The PDK used here is ASAP7 with modified .lib files: the timing, capacitance and power values were changed, while the .lef, .gds and wire RC files are unchanged. All results below are for the modified .lib, and differ from what the original PDK gives.

==> config.mk <==
export PLATFORM = asap7
export DESIGN_NAME = ldst_sequencer
export DESIGN_NICKNAME = d
export VERILOG_FILES = /design/src/rtl/instr_pack.sv /design/src/rtl/ldst_watchdog.sv /design/src/rtl/ldst_sequencer.sv
export SDC_FILE = /design/constraint.sdc
export NUM_CORES = 1
export LEC_CHECK = 0
export ABC_AREA = 1
export BUFFER_PORTS_ARGS = -buffer_cell BUFx2_ASAP7_75t_R
export CAP_MARGIN = 20
export CORE_UTILIZATION = 45
export CORNER = TC
export CTS_CLUSTER_DIAMETER = 50
export DETAILED_ROUTE_END_ITERATION = 8
export GPL_TIMING_DRIVEN = 0
export PLACE_DENSITY = 0.71
export SLEW_MARGIN = 10
export SYNTH_ARGS = -nofsm -noshare
export SYNTH_HDL_FRONTEND = slang
export SYNTH_SLANG_ARGS = --single-unit
export TC_NLDM_LIB_FILES = /design/modified/asap7sc7p5t_AO_RVT_TT_nldm_211120.lib /design/modified/asap7sc7p5t_INVBUF_RVT_TT_nldm_220122.lib /design/modified/asap7sc7p5t_OA_RVT_TT_nldm_211120.lib /design/modified/asap7sc7p5t_SIMPLE_RVT_TT_nldm_211120.lib /design/modified/asap7sc7p5t_SEQ_RVT_TT_nldm_220123.lib
==> constraint.sdc <==
# times in ps, capacitances in fF
create_clock -name clk -period 380 [get_ports clk]
set_input_delay 76 -clock clk [delete_from_list [all_inputs] [get_ports clk]]
set_output_delay 76 -clock clk [all_outputs]
set_load 0.5 [all_outputs]
==> src/rtl/instr_pack.sv <==
// Shared decode/sequencing types for the load/store path between the
// register file and the data memory port.
package instr_pack;

    typedef enum logic [1:0] {
        LS_IDLE = 2'd0,
        LS_REQ  = 2'd1,
        LS_WAIT = 2'd2,
        LS_WB   = 2'd3
    } ldst_state;

    localparam int LDST_TIMEOUT_DEF = 16;
    localparam int LDST_DATA_W      = 8;
    localparam int LDST_REG_W       = 4;

    typedef struct packed {
        logic                   is_store;
        logic [LDST_REG_W-1:0]  dst;
        logic [LDST_DATA_W-1:0] wdata;
    } ldst_op_t;

    // Last counter value before abort; out-of-range settings are clamped to 1..255.
    function automatic logic [7:0] ldst_wd_limit(input int cycles);
        logic [7:0] lim;
        if (cycles < 1) begin
            lim = 8'd0;
        end else if (cycles > 255) begin
            lim = 8'd254;
        end else begin
            lim = 8'(cycles - 1);
        end
        return lim;
    endfunction

endpackage

==> src/rtl/ldst_watchdog.sv <==
// Access watchdog: counts cycles spent waiting on the memory and flags the
// cycle on which the allowance runs out.
module ldst_watchdog
    import instr_pack::*;
#(
    parameter int TIMEOUT_CYCLES = LDST_TIMEOUT_DEF
) (
    input  logic clk,
    input  logic reset,
    input  logic clr,
    input  logic en,
    output logic expired
);

    localparam logic [7:0] LIMIT = ldst_wd_limit(TIMEOUT_CYCLES);

    logic [7:0] cnt_r;

    // Wait-cycle counter; clear has priority so the entry cycle into WAIT restarts it.
    always_ff @(posedge clk or posedge reset) begin
        if (reset) begin
            cnt_r <= 8'd0;
        end else if (clr) begin
            cnt_r <= 8'd0;
        end else if (en) begin
            cnt_r <= cnt_r + 8'd1;
        end else begin
            cnt_r <= cnt_r;
        end
    end

    // Expiry is flagged during the last allowed cycle so the FSM can still let gnt/rvalid win.
    always_comb begin
        expired = en & (cnt_r == LIMIT);
    end

endmodule

==> src/rtl/ldst_sequencer.sv <==
// Load/store sequencer: captures a decoded memory op, runs it over the
// req/gnt + rvalid memory handshake and writes load data back to the register file.
module ldst_sequencer
    import instr_pack::*;
#(
    parameter int TIMEOUT_CYCLES = LDST_TIMEOUT_DEF,
    parameter int ADDR_W         = 8
) (
    input  logic              clk,
    input  logic              reset,
    input  logic              op_valid,
    input  logic              op_is_store,
    input  logic [ADDR_W-1:0] op_addr,
    input  logic [3:0]        op_dst,
    input  logic [7:0]        stor_data,
    output logic              storEn,
    output logic              stall,
    output logic              loadEn,
    output logic [3:0]        load_dst,
    output logic [7:0]        loadData,
    output logic              mem_req,
    output logic              mem_we,
    output logic [ADDR_W-1:0] mem_addr,
    output logic [7:0]        mem_wdata,
    input  logic              mem_gnt,
    input  logic              mem_rvalid,
    input  logic [7:0]        mem_rdata,
    output logic              err_timeout
);

    ldst_state         state_r;
    ldst_state         state_nxt_s;
    ldst_op_t          op_r;
    logic [ADDR_W-1:0] addr_r;
    logic [7:0]        rdata_r;
    logic              err_r;
    logic              capture_s;
    logic              wd_clr_s;
    logic              wd_en_s;
    logic              wd_expired_s;
    logic              abort_s;

    assign capture_s = (state_r == LS_IDLE) & op_valid;
    assign wd_en_s   = (state_r == LS_REQ) | (state_r == LS_WAIT);
    assign wd_clr_s  = capture_s | ((state_r == LS_REQ) & mem_gnt);
    // A handshake on the expiry cycle takes priority over the abort.
    assign abort_s   = wd_expired_s &
                       (((state_r == LS_REQ) & ~mem_gnt) | ((state_r == LS_WAIT) & ~mem_rvalid));
    assign err_timeout = err_r;

    ldst_watchdog #(
        .TIMEOUT_CYCLES(TIMEOUT_CYCLES)
    ) u_watchdog (
        .clk    (clk),
        .reset  (reset),
        .clr    (wd_clr_s),
        .en     (wd_en_s),
        .expired(wd_expired_s)
    );

    // State register.
    always_ff @(posedge clk or posedge reset) begin
        if (reset) begin
            state_r <= LS_IDLE;
        end else begin
            state_r <= state_nxt_s;
        end
    end

    // Next-state decode.
    always_comb begin
        state_nxt_s = state_r;
        case (state_r)
            LS_IDLE: begin
                if (op_valid) begin
                    state_nxt_s = LS_REQ;
                end else begin
                    state_nxt_s = LS_IDLE;
                end
            end
            LS_REQ: begin
                if (mem_gnt) begin
                    state_nxt_s = op_r.is_store ? LS_IDLE : LS_WAIT;
                end else if (wd_expired_s) begin
                    state_nxt_s = LS_IDLE;
                end else begin
                    state_nxt_s = LS_REQ;
                end
            end
            LS_WAIT: begin
                if (mem_rvalid) begin
                    state_nxt_s = LS_WB;
                end else if (wd_expired_s) begin
                    state_nxt_s = LS_IDLE;
                end else begin
                    state_nxt_s = LS_WAIT;
                end
            end
            LS_WB: begin
                state_nxt_s = LS_IDLE;
            end
            default: begin
                state_nxt_s = LS_IDLE;
            end
        endcase
    end

    // Op capture in IDLE and read-data capture in WAIT; ops seen elsewhere are ignored.
    always_ff @(posedge clk or posedge reset) begin
        if (reset) begin
            op_r    <= '{is_store: 1'b0, dst: 4'h0, wdata: 8'h00};
            addr_r  <= {ADDR_W{1'b0}};
            rdata_r <= 8'h00;
        end else begin
            if (capture_s) begin
                op_r.is_store <= op_is_store;
                op_r.dst      <= op_dst;
                op_r.wdata    <= op_is_store ? stor_data : 8'h00;
                addr_r        <= op_addr;
            end else begin
                op_r   <= op_r;
                addr_r <= addr_r;
            end
            if ((state_r == LS_WAIT) & mem_rvalid) begin
                rdata_r <= mem_rdata;
            end else begin
                rdata_r <= rdata_r;
            end
        end
    end

    // Sticky abort flag, cleared only by reset.
    always_ff @(posedge clk or posedge reset) begin
        if (reset) begin
            err_r <= 1'b0;
        end else if (abort_s) begin
            err_r <= 1'b1;
        end else begin
            err_r <= err_r;
        end
    end

    // Output decode; the IDLE handshake terms are forced low while reset is held.
    always_comb begin
        storEn    = 1'b0;
        stall     = 1'b0;
        loadEn    = 1'b0;
        load_dst  = 4'h0;
        loadData  = 8'h00;
        mem_req   = 1'b0;
        mem_we    = 1'b0;
        mem_addr  = {ADDR_W{1'b0}};
        mem_wdata = 8'h00;
        case (state_r)
            LS_IDLE: begin
                storEn = op_valid & op_is_store & ~reset;
                stall  = op_valid & ~reset;
            end
            LS_REQ: begin
                mem_req   = 1'b1;
                mem_we    = op_r.is_store;
                mem_addr  = addr_r;
                mem_wdata = op_r.wdata;
                stall     = 1'b1;
            end
            LS_WAIT: begin
                stall = 1'b1;
            end
            LS_WB: begin
                loadEn   = 1'b1;
                load_dst = op_r.dst;
                loadData = rdata_r;
            end
            default: begin
                stall = 1'b0;
            end
        endcase
    end

endmodule
==> asap7_excerpts/config.mk <==
# From asap7/config.mk (excerpt)
# The design's config.mk overrides what is set with ?=.
export DONT_USE_CELLS          = *x1p*_ASAP7* *xp*_ASAP7*
export DONT_USE_CELLS          += SDF* ICG*
export PLACE_DENSITY ?= 0.60
export MIN_ROUTING_LAYER       ?= M2
export MIN_CLK_ROUTING_LAYER   ?= M4
export MAX_ROUTING_LAYER       ?= M7
==> asap7_excerpts/tech.lef <==
# From asap7/lef/asap7_tech_1x_201209.lef (excerpt)
LAYER M1
  TYPE ROUTING ;
  DIRECTION VERTICAL ;
  PITCH 0.036 ;
  WIDTH 0.018 ;
END M1
LAYER M2
  TYPE ROUTING ;
  DIRECTION HORIZONTAL ;
  WIDTH 0.018 ;
  PITCH 0.045 0.036 ;
END M2
LAYER M3
  TYPE ROUTING ;
  DIRECTION VERTICAL ;
  PITCH 0.036 ;
  WIDTH 0.018 ;
END M3
LAYER M4
  TYPE ROUTING ;
  DIRECTION HORIZONTAL ;
  PITCH 0.048 ;
  WIDTH 0.024 ;
END M4
LAYER M5
  TYPE ROUTING ;
  DIRECTION VERTICAL ;
  PITCH 0.048 ;
  WIDTH 0.024 ;
END M5
LAYER M6
  TYPE ROUTING ;
  DIRECTION HORIZONTAL ;
  PITCH 0.064 ;
  WIDTH 0.032 ;
END M6
LAYER M7
  TYPE ROUTING ;
  DIRECTION VERTICAL ;
  PITCH 0.064 ;
  WIDTH 0.032 ;
  TYPE ROUTING ;
  DIRECTION VERTICAL ;
END M7
# From asap7/lef/asap7sc7p5t_28_R_1x_220121a.lef (excerpt)
SITE asap7sc7p5t
  CLASS CORE ;
  SIZE 0.054 BY 0.270 ;
END asap7sc7p5t
==> asap7_excerpts/setRC.tcl <==
# From asap7/setRC.tcl (excerpt)
# kohm/um and fF/um, for estimates until the routed wires are extracted.
set_layer_rc -layer M2 -resistance 4.62311E-02 -capacitance 1.84542E-01
set_layer_rc -layer M3 -resistance 3.63251E-02 -capacitance 1.53955E-01
set_layer_rc -layer M4 -resistance 2.03083E-02 -capacitance 1.89434E-01
set_layer_rc -layer M5 -resistance 1.93005E-02 -capacitance 1.71593E-01
set_layer_rc -layer M6 -resistance 1.18619E-02 -capacitance 1.76146E-01
set_layer_rc -layer M7 -resistance 1.25311E-02 -capacitance 1.47030E-01
set_wire_rc -signal -resistance 3.23151E-02 -capacitance 1.73323E-01
set_wire_rc -clock -resistance 5.13971E-02 -capacitance 1.44549E-01
==> asap7_excerpts/modified/cells.lib <==
/* Modified .lib (not the original ASAP7 values) */
/* An excerpt, not the whole library; the values are the modified ones that the flow read. It holds,
   for a selection of cell families, the type with the most total area after synthesis of the first
   run. It also covers part of the worst setup path after synthesis of the first run. Delay tables
   are given for some arcs of that path, cut to the rows and columns near its slews and loads.
   Further tables are examples, with their first few index points only. Units and nominal
   conditions, the same in each file, are given once. Everything else is left out. */
/* /design/modified/asap7sc7p5t_AO_RVT_TT_nldm_211120.lib (modified) */
library (asap7sc7p5t_AO_RVT_TT_nldm_211120) {
  delay_model : table_lookup;
  capacitive_load_unit (1,ff);
  leakage_power_unit : "1pW";
  time_unit : "1ps";
  voltage_unit : "1V";
  input_threshold_pct_fall : 50;
  input_threshold_pct_rise : 50;
  nom_voltage : 0.7;
  output_threshold_pct_fall : 50;
  output_threshold_pct_rise : 50;
  slew_lower_threshold_pct_fall : 10;
  slew_lower_threshold_pct_rise : 10;
  slew_upper_threshold_pct_fall : 90;
  slew_upper_threshold_pct_rise : 90;
  lu_table_template (delay_template_7x7_x1) {
    variable_1 : input_net_transition;
    variable_2 : total_output_net_capacitance;
  }
  power_lut_template (power_template_7x7_x1) {
    variable_1 : input_transition_time;
    variable_2 : total_output_net_capacitance;
  }
  cell (AO21x1_ASAP7_75t_R) {
    area : 0.08748;
    leakage_power () {
      value : 77.6531;
    }
    pin (Y) {
      direction : output;
      function : "(A1 * A2) + (B)";
      max_capacitance : 46.08;
      timing () {
        related_pin : "A2";
        timing_sense : positive_unate;
        timing_type : combinational;
        cell_rise (delay_template_7x7_x1) {
          index_1 ("80, 160, 320");
          index_2 ("0.72, 1.44");
          values ( \
            "52.647, 58.4917", \
            "65.0855, 71.1286", \
            "80.8695, 87.7307" \
          );
        }
      }
      internal_power () {
        related_pin : "B";
        when : "(!A1 * !A2)";
        rise_power (power_template_7x7_x1) {
          index_1 ("5, 10, 20");
          index_2 ("0.72, 1.44, 2.88");
          values ( \
            "0.0960184, 0.0998697, 0.103023", \
            "0.0920664, 0.0957001, 0.0989691", \
            "0.0881942, 0.0912567, 0.0953819" \
          );
        }
      }
    }
    pin (A1) {
      direction : input;
      capacitance : 0.572706;
      rise_capacitance : 0.572706;
      fall_capacitance : 0.563903;
    }
    pin (A2) {
      direction : input;
      capacitance : 0.587121;
      rise_capacitance : 0.587121;
      fall_capacitance : 0.586698;
    }
    pin (B) {
      direction : input;
      capacitance : 0.587859;
      rise_capacitance : 0.581445;
      fall_capacitance : 0.587859;
    }
  }
}
/* /design/modified/asap7sc7p5t_INVBUF_RVT_TT_nldm_220122.lib (modified) */
library (asap7sc7p5t_INVBUF_RVT_TT_nldm_211120) {
  lu_table_template (delay_template_7x7_x1) {
    variable_1 : input_net_transition;
    variable_2 : total_output_net_capacitance;
  }
  cell (BUFx6f_ASAP7_75t_R) {
    area : 0.1458;
    leakage_power () {
      value : 401.087;
    }
    pin (Y) {
      direction : output;
      function : "A";
      max_capacitance : 184.32;
      timing () {
        related_pin : "A";
        timing_sense : positive_unate;
        timing_type : combinational;
        cell_rise (delay_template_7x7_x1) {
          index_1 ("5, 10, 20");
          index_2 ("2.88, 5.76, 11.52");
          values ( \
            "14.9827, 17.4526, 21.7902", \
            "16.7483, 19.2131, 23.5569", \
            "20.12, 22.5748, 26.9006" \
          );
        }
      }
    }
    pin (A) {
      direction : input;
      capacitance : 1.01041;
      rise_capacitance : 1.00942;
      fall_capacitance : 1.01041;
    }
  }
  cell (INVx1_ASAP7_75t_R) {
    area : 0.04374;
    leakage_power () {
      value : 35.2996;
    }
    pin (Y) {
      direction : output;
      function : "!A";
      max_capacitance : 46.08;
      timing () {
        related_pin : "A";
        timing_sense : negative_unate;
        timing_type : combinational;
        cell_rise (delay_template_7x7_x1) {
          index_1 ("5, 10");
          index_2 ("23.04, 46.08");
          values ( \
            "96.0361, 187.699", \
            "97.7417, 189.401" \
          );
        }
      }
    }
    pin (A) {
      direction : input;
      capacitance : 0.495942;
      rise_capacitance : 0.495942;
      fall_capacitance : 0.495718;
    }
  }
}
/* /design/modified/asap7sc7p5t_OA_RVT_TT_nldm_211120.lib (modified) */
library (asap7sc7p5t_OA_RVT_TT_nldm_211120) {
  lu_table_template (delay_template_7x7_x1) {
    variable_1 : input_net_transition;
    variable_2 : total_output_net_capacitance;
  }
  cell (OAI21x1_ASAP7_75t_R) {
    area : 0.11664;
    leakage_power () {
      value : 142.887;
    }
    pin (Y) {
      direction : output;
      function : "(!A1 * !A2) + (!B)";
      max_capacitance : 46.08;
      timing () {
        related_pin : "A1";
        timing_sense : negative_unate;
        timing_type : combinational;
        cell_rise (delay_template_7x7_x1) {
          index_1 ("5, 10");
          index_2 ("0.72, 1.44");
          values ( \
            "16.8405, 21.4857", \
            "19.3132, 24.005" \
          );
        }
      }
    }
    pin (A1) {
      direction : input;
      capacitance : 1.04566;
      rise_capacitance : 1.04566;
      fall_capacitance : 1.03123;
    }
    pin (A2) {
      direction : input;
      capacitance : 0.895347;
      rise_capacitance : 0.895347;
      fall_capacitance : 0.895277;
    }
    pin (B) {
      direction : input;
      capacitance : 1.17565;
      rise_capacitance : 1.17364;
      fall_capacitance : 1.17565;
    }
  }
}
/* /design/modified/asap7sc7p5t_SIMPLE_RVT_TT_nldm_211120.lib (modified) */
library (asap7sc7p5t_SIMPLE_RVT_TT_nldm_211120) {
  lu_table_template (delay_template_7x7_x1) {
    variable_1 : input_net_transition;
    variable_2 : total_output_net_capacitance;
  }
  power_lut_template (power_template_7x7_x1) {
    variable_1 : input_transition_time;
    variable_2 : total_output_net_capacitance;
  }
  cell (AND2x2_ASAP7_75t_R) {
    area : 0.08748;
    leakage_power () {
      value : 92.8673;
    }
    pin (Y) {
      direction : output;
      function : "(A * B)";
      max_capacitance : 92.16;
      timing () {
        related_pin : "B";
        timing_sense : positive_unate;
        timing_type : combinational;
        cell_rise (delay_template_7x7_x1) {
          index_1 ("10, 20, 40, 80");
          index_2 ("1.44, 2.88");
          values ( \
            "31.563, 36.9711", \
            "36.1351, 41.5033", \
            "43.7784, 49.2779", \
            "53.888, 59.4473" \
          );
        }
      }
    }
    pin (A) {
      direction : input;
      capacitance : 0.531659;
      rise_capacitance : 0.531659;
      fall_capacitance : 0.517113;
    }
    pin (B) {
      direction : input;
      capacitance : 0.578954;
      rise_capacitance : 0.578627;
      fall_capacitance : 0.578954;
    }
  }
  cell (NAND2x1_ASAP7_75t_R) {
    area : 0.08748;
    leakage_power () {
      value : 61.1278;
    }
    pin (Y) {
      direction : output;
      function : "(!A) + (!B)";
      max_capacitance : 46.08;
      timing () {
        related_pin : "A";
        timing_sense : negative_unate;
        timing_type : combinational;
        cell_rise (delay_template_7x7_x1) {
          index_1 ("5, 10, 20");
          index_2 ("0.72, 1.44");
          values ( \
            "11.9337, 15.3425", \
            "13.9064, 17.4271", \
            "18.1133, 21.5677" \
          );
        }
      }
    }
    pin (A) {
      direction : input;
      capacitance : 0.970379;
      rise_capacitance : 0.970379;
      fall_capacitance : 0.934892;
    }
    pin (B) {
      direction : input;
      capacitance : 0.970524;
      rise_capacitance : 0.969066;
      fall_capacitance : 0.970524;
    }
  }
  cell (NOR2x1_ASAP7_75t_R) {
    area : 0.08748;
    leakage_power () {
      value : 48.4171;
    }
    pin (Y) {
      direction : output;
      function : "(!A * !B)";
      max_capacitance : 46.08;
      timing () {
        related_pin : "A";
        timing_sense : negative_unate;
        timing_type : combinational;
        cell_rise (delay_template_7x7_x1) {
          index_1 ("5, 10, 20");
          index_2 ("0.72, 1.44, 2.88");
          values ( \
            "10.9205, 14.2217, 20.7252", \
            "12.6897, 16.017, 22.5543", \
            "15.4987, 19.2011, 25.7735" \
          );
        }
      }
      internal_power () {
        related_pin : "B";
        rise_power (power_template_7x7_x1) {
          index_1 ("5, 10, 20");
          index_2 ("0.72, 1.44, 2.88");
          values ( \
            "0.342122, 0.348827, 0.353645", \
            "0.331275, 0.341592, 0.344454", \
            "0.323827, 0.329325, 0.335433" \
          );
        }
      }
    }
    pin (A) {
      direction : input;
      capacitance : 0.921251;
      rise_capacitance : 0.886644;
      fall_capacitance : 0.921251;
    }
    pin (B) {
      direction : input;
      capacitance : 0.935806;
      rise_capacitance : 0.935806;
      fall_capacitance : 0.933533;
    }
  }
  cell (OR4x1_ASAP7_75t_R) {
    area : 0.10206;
    leakage_power () {
      value : 55.9609;
    }
    pin (Y) {
      direction : output;
      function : "(A) + (B) + (C) + (D)";
      max_capacitance : 46.08;
      timing () {
        related_pin : "A";
        timing_sense : positive_unate;
        timing_type : combinational;
        cell_rise (delay_template_7x7_x1) {
          index_1 ("5, 10");
          index_2 ("0.72, 1.44, 2.88");
          values ( \
            "17.9503, 22.0277, 29.7723", \
            "20.2046, 24.2627, 32.0144" \
          );
        }
      }
    }
    pin (A) {
      direction : input;
      capacitance : 0.536558;
      rise_capacitance : 0.536558;
      fall_capacitance : 0.533248;
    }
    pin (B) {
      direction : input;
      capacitance : 0.496669;
      rise_capacitance : 0.486967;
      fall_capacitance : 0.496669;
    }
    pin (C) {
      direction : input;
      capacitance : 0.492999;
      rise_capacitance : 0.483326;
      fall_capacitance : 0.492999;
    }
    pin (D) {
      direction : input;
      capacitance : 0.510509;
      rise_capacitance : 0.499313;
      fall_capacitance : 0.510509;
    }
  }
  cell (TIEHIx1_ASAP7_75t_R) {
    area : 0.04374;
    leakage_power () {
      value : 0.666393;
    }
    pin (H) {
      direction : output;
      function : "1";
    }
  }
  cell (XOR2x2_ASAP7_75t_R) {
    area : 0.16038;
    leakage_power () {
      value : 143.577;
    }
    pin (Y) {
      direction : output;
      function : "(A * !B) + (!A * B)";
      max_capacitance : 92.16;
      timing () {
        related_pin : "A";
        timing_sense : positive_unate;
        timing_type : combinational;
        when : "!B";
        cell_rise (delay_template_7x7_x1) {
          index_1 ("5, 10, 20");
          index_2 ("1.44, 2.88, 5.76");
          values ( \
            "28.2207, 33.0068, 41.2094", \
            "29.6986, 34.4814, 42.6839", \
            "32.4388, 37.1994, 45.3732" \
          );
        }
      }
    }
    pin (A) {
      direction : input;
      capacitance : 0.95767;
      rise_capacitance : 0.872713;
      fall_capacitance : 0.95767;
    }
    pin (B) {
      direction : input;
      capacitance : 1.01091;
      rise_capacitance : 1.01091;
      fall_capacitance : 1.00291;
    }
  }
}
/* /design/modified/asap7sc7p5t_SEQ_RVT_TT_nldm_220123.lib (modified) */
library (asap7sc7p5t_SEQ_RVT_TT_nldm_220123) {
  lu_table_template (delay_template_7x7) {
    variable_1 : input_net_transition;
    variable_2 : total_output_net_capacitance;
  }
  power_lut_template (passive_power_template_7x1) {
    variable_1 : input_transition_time;
  }
  cell (DFFASRHQNx1_ASAP7_75t_R) {
    area : 0.37908;
    leakage_power () {
      value : 207.76;
    }
    pin (QN) {
      direction : output;
      function : "IQN";
      max_capacitance : 46.08;
      timing () {
        related_pin : "CLK";
        timing_sense : non_unate;
        timing_type : rising_edge;
        cell_rise (delay_template_7x7) {
          index_1 ("5, 10");
          index_2 ("0.72, 1.44, 2.88");
          values ( \
            "59.4918, 65.5082, 75.4019", \
            "61.4924, 67.5069, 77.4073" \
          );
        }
      }
    }
    pin (CLK) {
      direction : input;
      capacitance : 0.374948;
      rise_capacitance : 0.374948;
      fall_capacitance : 0.373488;
      internal_power () {
        when : "(!D * !RESETN * !SETN * !QN)";
        rise_power (passive_power_template_7x1) {
          index_1 ("5, 10, 20");
          values ( \
            "0.291045, 0.287878, 0.282559" \
          );
        }
      }
    }
    pin (D) {
      direction : input;
      capacitance : 0.45496;
      rise_capacitance : 0.45496;
      fall_capacitance : 0.452592;
    }
    pin (RESETN) {
      direction : input;
      capacitance : 0.59923;
      rise_capacitance : 0.59923;
      fall_capacitance : 0.597232;
    }
    pin (SETN) {
      direction : input;
      capacitance : 0.874355;
      rise_capacitance : 0.872564;
      fall_capacitance : 0.874355;
    }
    ff (IQN,IQNN) {
      clear : "!SETN";
      clocked_on : "CLK";
      next_state : "!D";
      preset : "!RESETN";
    }
  }
}
(results with the modified .lib)
---- Cells and area after synthesis of the first run, for the excerpt's cell types ----
instances and area
  cell              count  area (µm²)
  DFFASRHQNx1       40     15.163
  NOR2x1            45     3.937
  AO21x1            22     1.925
  AND2x2            21     1.837
  INVx1             32     1.400
  NAND2x1           14     1.225
  OAI21x1           4      0.467
  XOR2x2            2      0.321
  BUFx6f            2      0.292
  OR4x1             1      0.102
  TIEHIx1           1      0.044
  other types (14)  38     4.651
  all cells         222    31.362

---- Cell delays on the worst setup path before layout of the first run ----
Ideal clock, no wire load.
start of the path
  kind .................................... in2out
  input arrival ........................... 76.0 ps
arc by arc
  cell    arc    transitions  slew at the input (ps)  fanout  load (fF)  arc delay (ps)
  INVx1   A->Y   fall->rise   0.0                     42      25.09      102.5
  AO21x1  A2->Y  rise->rise   222.5                   1       0.58       70.0
  AND2x2  B->Y   rise->rise   25.3                    1       0.50       34.6
at the end point
  arrival time ............................ 283.1 ps
  data required time ...................... 304.0 ps
  setup slack ............................. 20.9 ps

(results with the modified .lib)
==> impl_metrics.json, run 1 <==
{
  "status": "completed",
  "fin_tns_setup_ps": 0,
  "grt_usage": 0.0699,
  "cp.arrival_ps": 286,
  "start_util": 0.466,
  "regArea_sq_um": 15.2,
  "htree_levels": 2,
  "period_share": 0.954,
  "clockBufferDepth": 2,
  "initialDrtViolationCount": 23,
  "syn_inst": 222,
  "postLayoutCoreUtil": 0.615,
  "area_growth_pct": 32.1,
  "slew_headroom": 0.798,
  "drc": 0,
  "final_area_sq_um": 41.4,
  "wl_m3_um": 268,
  "die_w_um": 10.3,
  "worst_path_max_delay_cell": "DFFASRHQNx1",
  "drv_slew": 0,
  "slowest_delay_ps": 74,
  "pre_cts_ws_ps": 6.52,
  "cpLargestDelayFamily": "buffers and inverters",
  "finClkSkew_ps": 4.57,
  "grt_pass1_vias": 2212,
  "cts-buffers-inserted": 5,
  "setup_violations": 0,
  "clk_pin_slew_ps": 35,
  "synth_area_per_cell_sq_um": 0.141,
  "fin_nets": 378,
  "post_drt_wl_per_cell_um": 1.44,
  "drive_above_1_share": 0.412,
  "max_slew.worst_pin.slew_ps": 64.7,
  "cts.sinks": 40,
  "ys_seq_elements": 40,
  "gp_congestion": 0.531,
  "coreArea_sq_um": 67.4,
  "period_minus_slack_ps": 362,
  "place_area_sq_um": 40.1,
  "rsz0062_at_grt": "false",
  "worstSetupEndpointType": "primary output",
  "wl_m2_um": 217,
  "cts_hold_buf": 0,
  "gr-total-overflow": 0,
  "crit_required_ps": 304,
  "max_freq_ghz": 2.76,
  "wl_m4_um": 64,
  "grt_pass1_wl_um": 967,
  "clkLatencyLatePin_ps": 53,
  "n_antenna_cell": 0,
  "num_rows": 30,
  "path_buf_inv": 5,
  "multi_input_area_sq_um": 13.7,
  "ioPinCount": 68,
  "ant_nets": 0,
  "grt_max_degree": 18,
  "numPortBuffers": 67,
  "cts_root_buf": "BUFx2",
  "power.density_nw_per_um2": 15100,
  "hold_viol": 0,
  "fp.dieArea_sq_um": 107,
  "avgViaCountPerCell": 5.44,
  "vias": 2203,
  "dpl.hpwl_um": 449,
  "drt-pass1-iter-count": 2,
  "crit_path_start_kind": "register",
  "vdd.ir_drop.worst_mv": 3.18,
  "worstPathCellList": "BUFx3, BUFx3, NOR2x2, INVx4, BUFx2, NOR2x1, BUFx2",
  "synth_warnings": 1,
  "fin_ws_ps": 17.6,
  "cp_max_fo": 10,
  "leakage_nw": 22.9,
  "cts_tree": "done",
  "synth_area_sq_um": 31.4,
  "drt-total-wl_um": 584,
  "ys_seq_area_frac": 0.483,
  "drv_cap": 0,
  "hold_path_class": "in2async",
  "die_h_um": 10.3,
  "synth_cell_types": 25,
  "critPathKind": "reg2out",
  "fill_cells": 400
}
-- Yosys cell counts --
cell	n	area, sq um
DFFASRHQNx1	40	15.2
NOR2x1	45	3.94
INVx2	2	0.117
BUFx2	2	0.146
AO21x2	1	0.102
BUFx3	3	0.262
INVx3	1	0.0729
AO21x1	22	1.92
XOR2x2	2	0.321
AO22x2	8	1.17
NOR3x1	1	0.160
NAND3x1	3	0.481
OAI21x1	4	0.467
BUFx6f	2	0.292
OA21x2	4	0.408
INVx4	1	0.0875
NOR2x2	4	0.583
TIEHIx1	1	0.0437
NAND2x1	14	1.22
INVx5	1	0.102
NAND2x2	5	0.729
AND2x2	21	1.84
OR4x1	1	0.102
AOI21x1	2	0.233
INVx1	32	1.40
-- stage by stage --
stage	std cells	total power, mW	hold slack (ps)
after floorplan	261	0.504	66.5
after global placement	388	0.556	69.3
after detailed placement	390	0.560	70.2
after CTS	405	0.632	27.6
after global routing	405	0.652	14.6
final	405	0.626	17.7
-- final timing paths --
kind                                         startpoint                              end  slack, ps  cells after the start
worst max-delay path               state_r[1]$_DFF_PP0_                      loadData[6]         18                      7
worst max register to register     state_r[1]$_DFF_PP0_  u_watchdog.cnt_r[0]$_DFFE_PP0P_         87                      9
min in group clk                           stor_data[0]              op_r[0]$_DFFE_PP0P_         46                      2
worst min-delay path                              reset              op_r[9]$_DFFE_PP0P_         18                      2
worst min register to register  err_timeout$_DFFE_PP0P_          err_timeout$_DFFE_PP0P_         67                      1
max in group asynchronous                         reset  u_watchdog.cnt_r[1]$_DFFE_PP0P_        274                      4
-- per-layer routing --
layer / track usage / part of all wire / vias up
M6: 0 / 0 / 0
M1: - / - / 879
M5: 0.0306 / 0.058 / 0
M2: 0.144 / 0.37 / 1153
M4: 0.0372 / 0.11 / 43
M7: 0 / 0 / -
M3: 0.133 / 0.46 / 128
-- final cells by class --
type / count / area share
Timing Repair Buffer: 77 / 0.144
Buffer: 6 / 0.0151
Clock inverter: 2 / 0.00422
Inverter: 37 / 0.0433
Tap cell: 60 / 0.0422
Clock buffer: 6 / 0.0130
Tie cell: 40 / 0.0422
Multi-Input combinational cell: 137 / 0.330
Sequential cell: 40 / 0.366
-- cells in the final DEF (no fill, tap or decap), drive strengths merged --
cell,count
INV,39
AOI21,2
OR4,1
NOR3,1
NAND2,19
AND2,21
OAI21,4
AO22,8
NAND3,3
TIEHI,40
XOR2,2
OA21,4
DFFASRHQN,40
AO21,23
NOR2,49
BUF,89
-- logic make-up after synthesis --
group / count (synthesis) / synth area share
xor gates and xnor gates: 2 / 0.0102
DFF: 40 / 0.483
other: 1 / 0.00139
AOI/OAI and AO/OA: 41 / 0.137
and+or+nand+nor: 94 / 0.289
buffers and inverters: 44 / 0.0790
-- sequential cells by signal (all words and copies together) (netlist names) --
register          cells
state_r               2
rdata_r               8
op_r                 13
addr_r                8
err_timeout           1
u_watchdog.cnt_r      8
-- timing repair --
action,in CTS,in global routing
resized for setup,1,1
pin swaps,3,1
hold endpoints to repair,0,0
endpoints found under the setup margin,10,11
cloned,0,0
setup buffers,7,1
-- where the power goes --
part	internal (mW)	total (mW)	leakage [nW]	switching (mW)
logic	0.175	0.332	17.4	0.157
clock network	0.0216	0.0588	0.709	0.0373
registers	0.203	0.236	4.78	0.0329
(Power assumes the default switching activity.)
==> run 2, diff against run 1 <==
--- a/config.mk
+++ b/config.mk
@@ -13,7 +13,7 @@
 export CTS_CLUSTER_DIAMETER = 50
 export DETAILED_ROUTE_END_ITERATION = 8
 export GPL_TIMING_DRIVEN = 0
-export PLACE_DENSITY = 0.71
+export PLACE_DENSITY_LB_ADDON = 0.3
 export SLEW_MARGIN = 10
 export SYNTH_ARGS = -nofsm -noshare
 export SYNTH_HDL_FRONTEND = slang
(results with the modified .lib)
==> run 2 against run 1 <==
  * First-iteration DRC count fell by 17%
  * Global-route usage fell by 0.10 points
  * Die area did not move
  * Via count rose by 1.3%
  * Routed wire length rose by 0.34%
  * Clock skew fell by 0.32 ps
  * Critical endpoint unchanged
==> impl_metrics.json, run 2 (synthesized netlist as in run 1, its figures left out) <==
{
  "ioPinCount": 68,
  "cts.sinks": 40,
  "multi_input_area_sq_um": 13.7,
  "status": "completed",
  "cp_max_fo": 10,
  "clkLatencyLatePin_ps": 51,
  "vdd.ir_drop.worst_mv": 3.13,
  "critPathKind": "reg2out",
  "fin_tns_setup_ps": 0,
  "cts_root_buf": "BUFx2",
  "area_growth_pct": 32.5,
  "fill_cells": 394,
  "dpl.hpwl_um": 455,
  "period_minus_slack_ps": 361,
  "layout_common_cells": "BUFx2, NOR2x1, DFFASRHQNx1, TIEHIx1, INVx1",
  "n_antenna_cell": 0,
  "numPortBuffers": 67,
  "worstPathCellList": "BUFx3, BUFx3, NOR2x2, INVx4, BUFx2, NOR2x1, BUFx2",
  "max_slew.worst_pin.slew_ps": 75.4,
  "hold_viol": 0,
  "final_area_sq_um": 41.6,
  "drv_slew": 0,
  "cts-buffers-inserted": 5,
  "drv_cap": 0,
  "grt_pass1_vias": 2113,
  "regArea_sq_um": 15.2,
  "initialDrtViolationCount": 19,
  "r2r-end": "u_watchdog.cnt_r[0]$_DFFE_PP0P_",
  "drt-total-wl_um": 586,
  "hold_path_class": "in2async",
  "setup_violations": 0,
  "fin_nets": 379,
  "final_common_cell": "BUFx2",
  "slew_headroom": 0.764,
  "gp_congestion": 0.546,
  "rsz0062_at_grt": "false",
  "clockBufferDepth": 2,
  "clk_pin_slew_ps": 34,
  "htree_levels": 2,
  "power.density_nw_per_um2": 15100,
  "die_h_um": 10.3,
  "drc": 0,
  "reg2reg_from": "state_r[1]$_DFF_PP0_",
  "crit_path_start_kind": "register",
  "max_flop_register": "op_r",
  "period_share": 0.949,
  "drt-pass1-iter-count": 2,
  "slowest_delay_ps": 74,
  "cts_hold_buf": 0,
  "ant_nets": 0,
  "reg2reg_slack_ps": 85,
  "leakage_nw": 23.1,
  "grt_usage": 0.0688,
  "rr_worst_depth": 9,
  "finClkSkew_ps": 4.25,
  "largest_reg_flops": 13,
  "cts_tree": "done",
  "num_rows": 30,
  "drive_above_1_share": 0.410,
  "ctsResizeCount": 0,
  "worst_path_max_delay_cell": "DFFASRHQNx1",
  "grt_max_degree": 20,
  "worstSetupEndpointType": "primary output",
  "crit_required_ps": 304,
  "die_w_um": 10.3,
  "cp.arrival_ps": 285,
  "finalHoldWorstSlack_ps": 25.6,
  "fp.dieArea_sq_um": 107,
  "gr-total-overflow": 0,
  "max_freq_ghz": 2.77,
  "start_util": 0.466,
  "avgViaCountPerCell": 5.50,
  "grt_pass1_wl_um": 953,
  "coreArea_sq_um": 67.4,
  "vias": 2232,
  "post_drt_wl_per_cell_um": 1.44,
  "place_area_sq_um": 40.1
}
[run 2: changes by cell type in the layout (fill, tap and decap cells not counted), sizes merged]
cell  delta
INV      -1
BUF      +2
[run 2: area by class of cell]
cell class | instances | share of cell area
Inverter | 37 | 0.0428
Buffer | 6 | 0.0151
Multi-Input combinational cell | 137 | 0.329
Clock buffer | 7 | 0.0147
Clock inverter | 1 | 0.00211
Tie cell | 40 | 0.0421
Tap cell | 60 | 0.0421
Timing Repair Buffer | 78 | 0.147
Sequential cell | 40 | 0.365
[run 2: power breakdown]
group | switching, mW | internal (mW)
combinational | 0.157 | 0.176
clock | 0.0350 | 0.0221
sequential | 0.0330 | 0.203
[run 2: repair_timing]
| action | CTS | global route |
|---|---|---|
| endpoints found under the setup margin | 10 | 28 |
| pin swaps | 1 | 2 |
| setup buffers | 4 | 5 |
[run 2: worst max path at each step]
stage	startpoint	end	cells past startpoint	slack, ps
final	state_r[1]$_DFF_PP0_	loadData[6]	7	19
after floorplan	reset	stall	3	21
after CTS	state_r[1]$_DFF_PP0_	storEn	7	-14
after detailed placement	state_r[0]$_DFF_PP0_	storEn	7	20
after global placement	reset	stall	5	-56
after global routing	state_r[1]$_DFF_PP0_	loadData[6]	7	7
[run 2: through the flow]
step                setup WS (ps)   util  power (mW)  cells
global placement            -55.5  0.589       0.555    388
finish                       19.4  0.617       0.626    406
detailed placement           20.3  0.596       0.560    390
CTS                         -13.5  0.610       0.622    401
floorplan                    20.9      -       0.504    261
global route                 6.51  0.617       0.652    406
[run 2: worst max-delay path: cells and delay by family, from the launching register on]
family                 cells  cell delay [ps]
flip-flops                 1               74
AND/OR/NAND/NOR            2               34
buffers and inverters      5              122
[run 2: per-layer routing]
metal | share of wire | global-route usage | wire length, um | vias to the layer above
M1 | - | - | - | 881
M2 | 0.37 | 0.146 | 216 | 1164
M3 | 0.47 | 0.130 | 275 | 145
M4 | 0.11 | 0.0379 | 64 | 42
M5 | 0.051 | 0.0263 | 30 | 0
M6 | 0 | 0 | 0 | 0
M7 | 0 | 0 | 0 | -
==> run 3, diff against run 2 <==
==> constraint.sdc (replaced) <==
# times in ps, capacitances in fF
create_clock -name clk -period 349 [get_ports clk]
set_input_delay 69.8 -clock clk [delete_from_list [all_inputs] [get_ports clk]]
set_output_delay 69.8 -clock clk [all_outputs]
set_load 0.5 [all_outputs]
(results with the modified .lib)
==> run 3 against run 2 <==
  * Worst hold slack got worse by 6.7 ps
  * Register-to-register slack worse by 35 ps
  * Sequential cell count unchanged
  * Combinational power up 16%
  * Non-clock buffer count increased by 4
  * Clock power grew 10%
  * Final cell count up 0.99%
  * Final area rose by 2.5%
  * Count of clock-buffer cells in the layout is the same
  * Worst setup slack lost 13 ps
  * Routed wire length increased by 2.2%
==> impl_metrics.json, run 3 (synthesized netlist as in run 1, its figures left out) <==
{
  "n_antenna_cell": 0,
  "fin_nets": 383,
  "critPathKind": "reg2out",
  "layout_common_cells": "BUFx2, NOR2x1, DFFASRHQNx1, TIEHIx1, INVx1",
  "max_freq_ghz": 2.92,
  "fill_cells": 388,
  "coreArea_sq_um": 67.4,
  "drt-total-wl_um": 599,
  "grtUsagem4": 0.0379,
  "numPortBuffers": 67,
  "dp_cells": 390,
  "clkLatencyLatePin_ps": 51,
  "vias": 2249,
  "drive_above_1_share": 0.420,
  "crit_required_ps": 279,
  "grt_max_degree": 18,
  "htree_levels": 2,
  "drc": 0,
  "grt_pass1_vias": 2140,
  "ant_nets": 0,
  "regArea_sq_um": 15.2,
  "finalHoldWorstSlack_ps": 18.9,
  "status": "completed",
  "post_drt_wl_per_cell_um": 1.46,
  "area_growth_pct": 35.7,
  "largest_reg_flops": 13,
  "slew_headroom": 0.763,
  "die_w_um": 10.3,
  "final_common_cell": "BUFx2",
  "hold_path_class": "in2async",
  "cp_max_fo": 6,
  "initialDrtViolationCount": 13,
  "hold_viol": 0,
  "setup_violations": 0,
  "period_minus_slack_ps": 343,
  "max_slew.worst_pin.slew_ps": 75.8,
  "period_share": 0.983,
  "crit_path_start_kind": "register",
  "grt_pass1_wl_um": 971,
  "gr-usage-m2": 0.148,
  "grt_busiest_layer": "M2",
  "drt-pass1-iter-count": 2,
  "start_util": 0.466,
  "worstSetupEndpointType": "primary output",
  "fp.dieArea_sq_um": 107,
  "cts_root_buf": "BUFx2",
  "postLayoutCoreUtil": 0.632,
  "ioPinCount": 68,
  "clockBufferDepth": 2,
  "finClkSkew_ps": 4.47,
  "die_h_um": 10.3,
  "cts-buffers-inserted": 5,
  "rsz0062_at_grt": "true",
  "avgViaCountPerCell": 5.49,
  "gr-total-overflow": 0,
  "vdd.ir_drop.worst_mv": 3.51,
  "grt.m3_usage": 0.135,
  "multi_input_area_sq_um": 14.0,
  "stdcell_count": 410,
  "cp.arrival_ps": 273,
  "clk_pin_slew_ps": 34,
  "max_flop_register": "op_r",
  "power.density_nw_per_um2": 16600,
  "drv_slew": 0,
  "cts.sinks": 40,
  "grt_usage": 0.0704,
  "drv_cap": 0,
  "num_rows": 30,
  "cts_tree": "done",
  "dpl.hpwl_um": 455,
  "gp_congestion": 0.546,
  "leakage_nw": 24.8
}
==> run 3: worst max-delay path: stages (launching register included) <==
cell and delay, ps:
DFFASRHQNx1 75, BUFx3 27, NAND2x2 13, INVx2 10
NAND2x2 13, BUFx6f 21, NOR2x2 11, AND2x2 31
BUFx3 19
==> run 3: where the power goes <==
| part | switching [mW] | internal, mW |
|---|---|---|
| logic | 0.180 | 0.209 |
| registers | 0.0357 | 0.221 |
| clock network | 0.0387 | 0.0241 |
| total | 0.254 | 0.454 |
==> run 3: what timing repair did <==
action | 4_1_cts | 5_1_grt
hold buffers | 0 | 0
setup endpoints to repair | 30 | 29
pin swaps | 2 | 3
setup buffers | 10 | 3
resized for setup | 8 | 7
==> run 3: stage by stage <==
step                total power, mW  TNS [ps]  worst slack (ps)  area [sq um]
floorplan                     0.549         0              2.30          33.1
global placement              0.605      -106             -74.1          39.7
detailed placement            0.610     -4.50             -4.50          40.1
CTS                           0.700         0             0.390          42.1
global route                  0.737     -12.2             -7.45          42.6
finish                        0.708         0              6.03          42.6
==> run 3: path summary, 6_finish.rpt <==
check,cells past startpoint,endpoint,slack (ps),start
min in group clk,2,op_r[1]$_DFFE_PP0P_,41,stor_data[1]
worst min register to register,1,err_timeout$_DFFE_PP0P_,67,err_timeout$_DFFE_PP0P_
max in group asynchronous,4,u_watchdog.cnt_r[0]$_DFFE_PP0P_,223,reset
worst min-delay path,2,op_r[9]$_DFFE_PP0P_,19,reset
worst max-delay path,8,storEn,6,state_r[1]$_DFF_PP0_
worst max register to register,9,u_watchdog.cnt_r[0]$_DFFE_PP0P_,51,state_r[1]$_DFF_PP0_
==> run 3: final cells by class <==
class                   count  area share
flip-flops and latches     40       0.356
plain buffers               6      0.0205
multi-input cells         137       0.329
clock inverters             1     0.00205
well taps                  60      0.0411
clock buffers               7      0.0144
tie cells                  40      0.0411
inverters                  37      0.0418
repair buffers             82       0.153
==> run 3: routing by layer <==
layer  vias up  wire (um)  part of all wire
M7           -          0                 0
M6           0          0                 0
M5           0         30             0.050
M4          43         63              0.11
M3         131        288              0.48
M2        1186        216              0.36
M1         889          -                 -
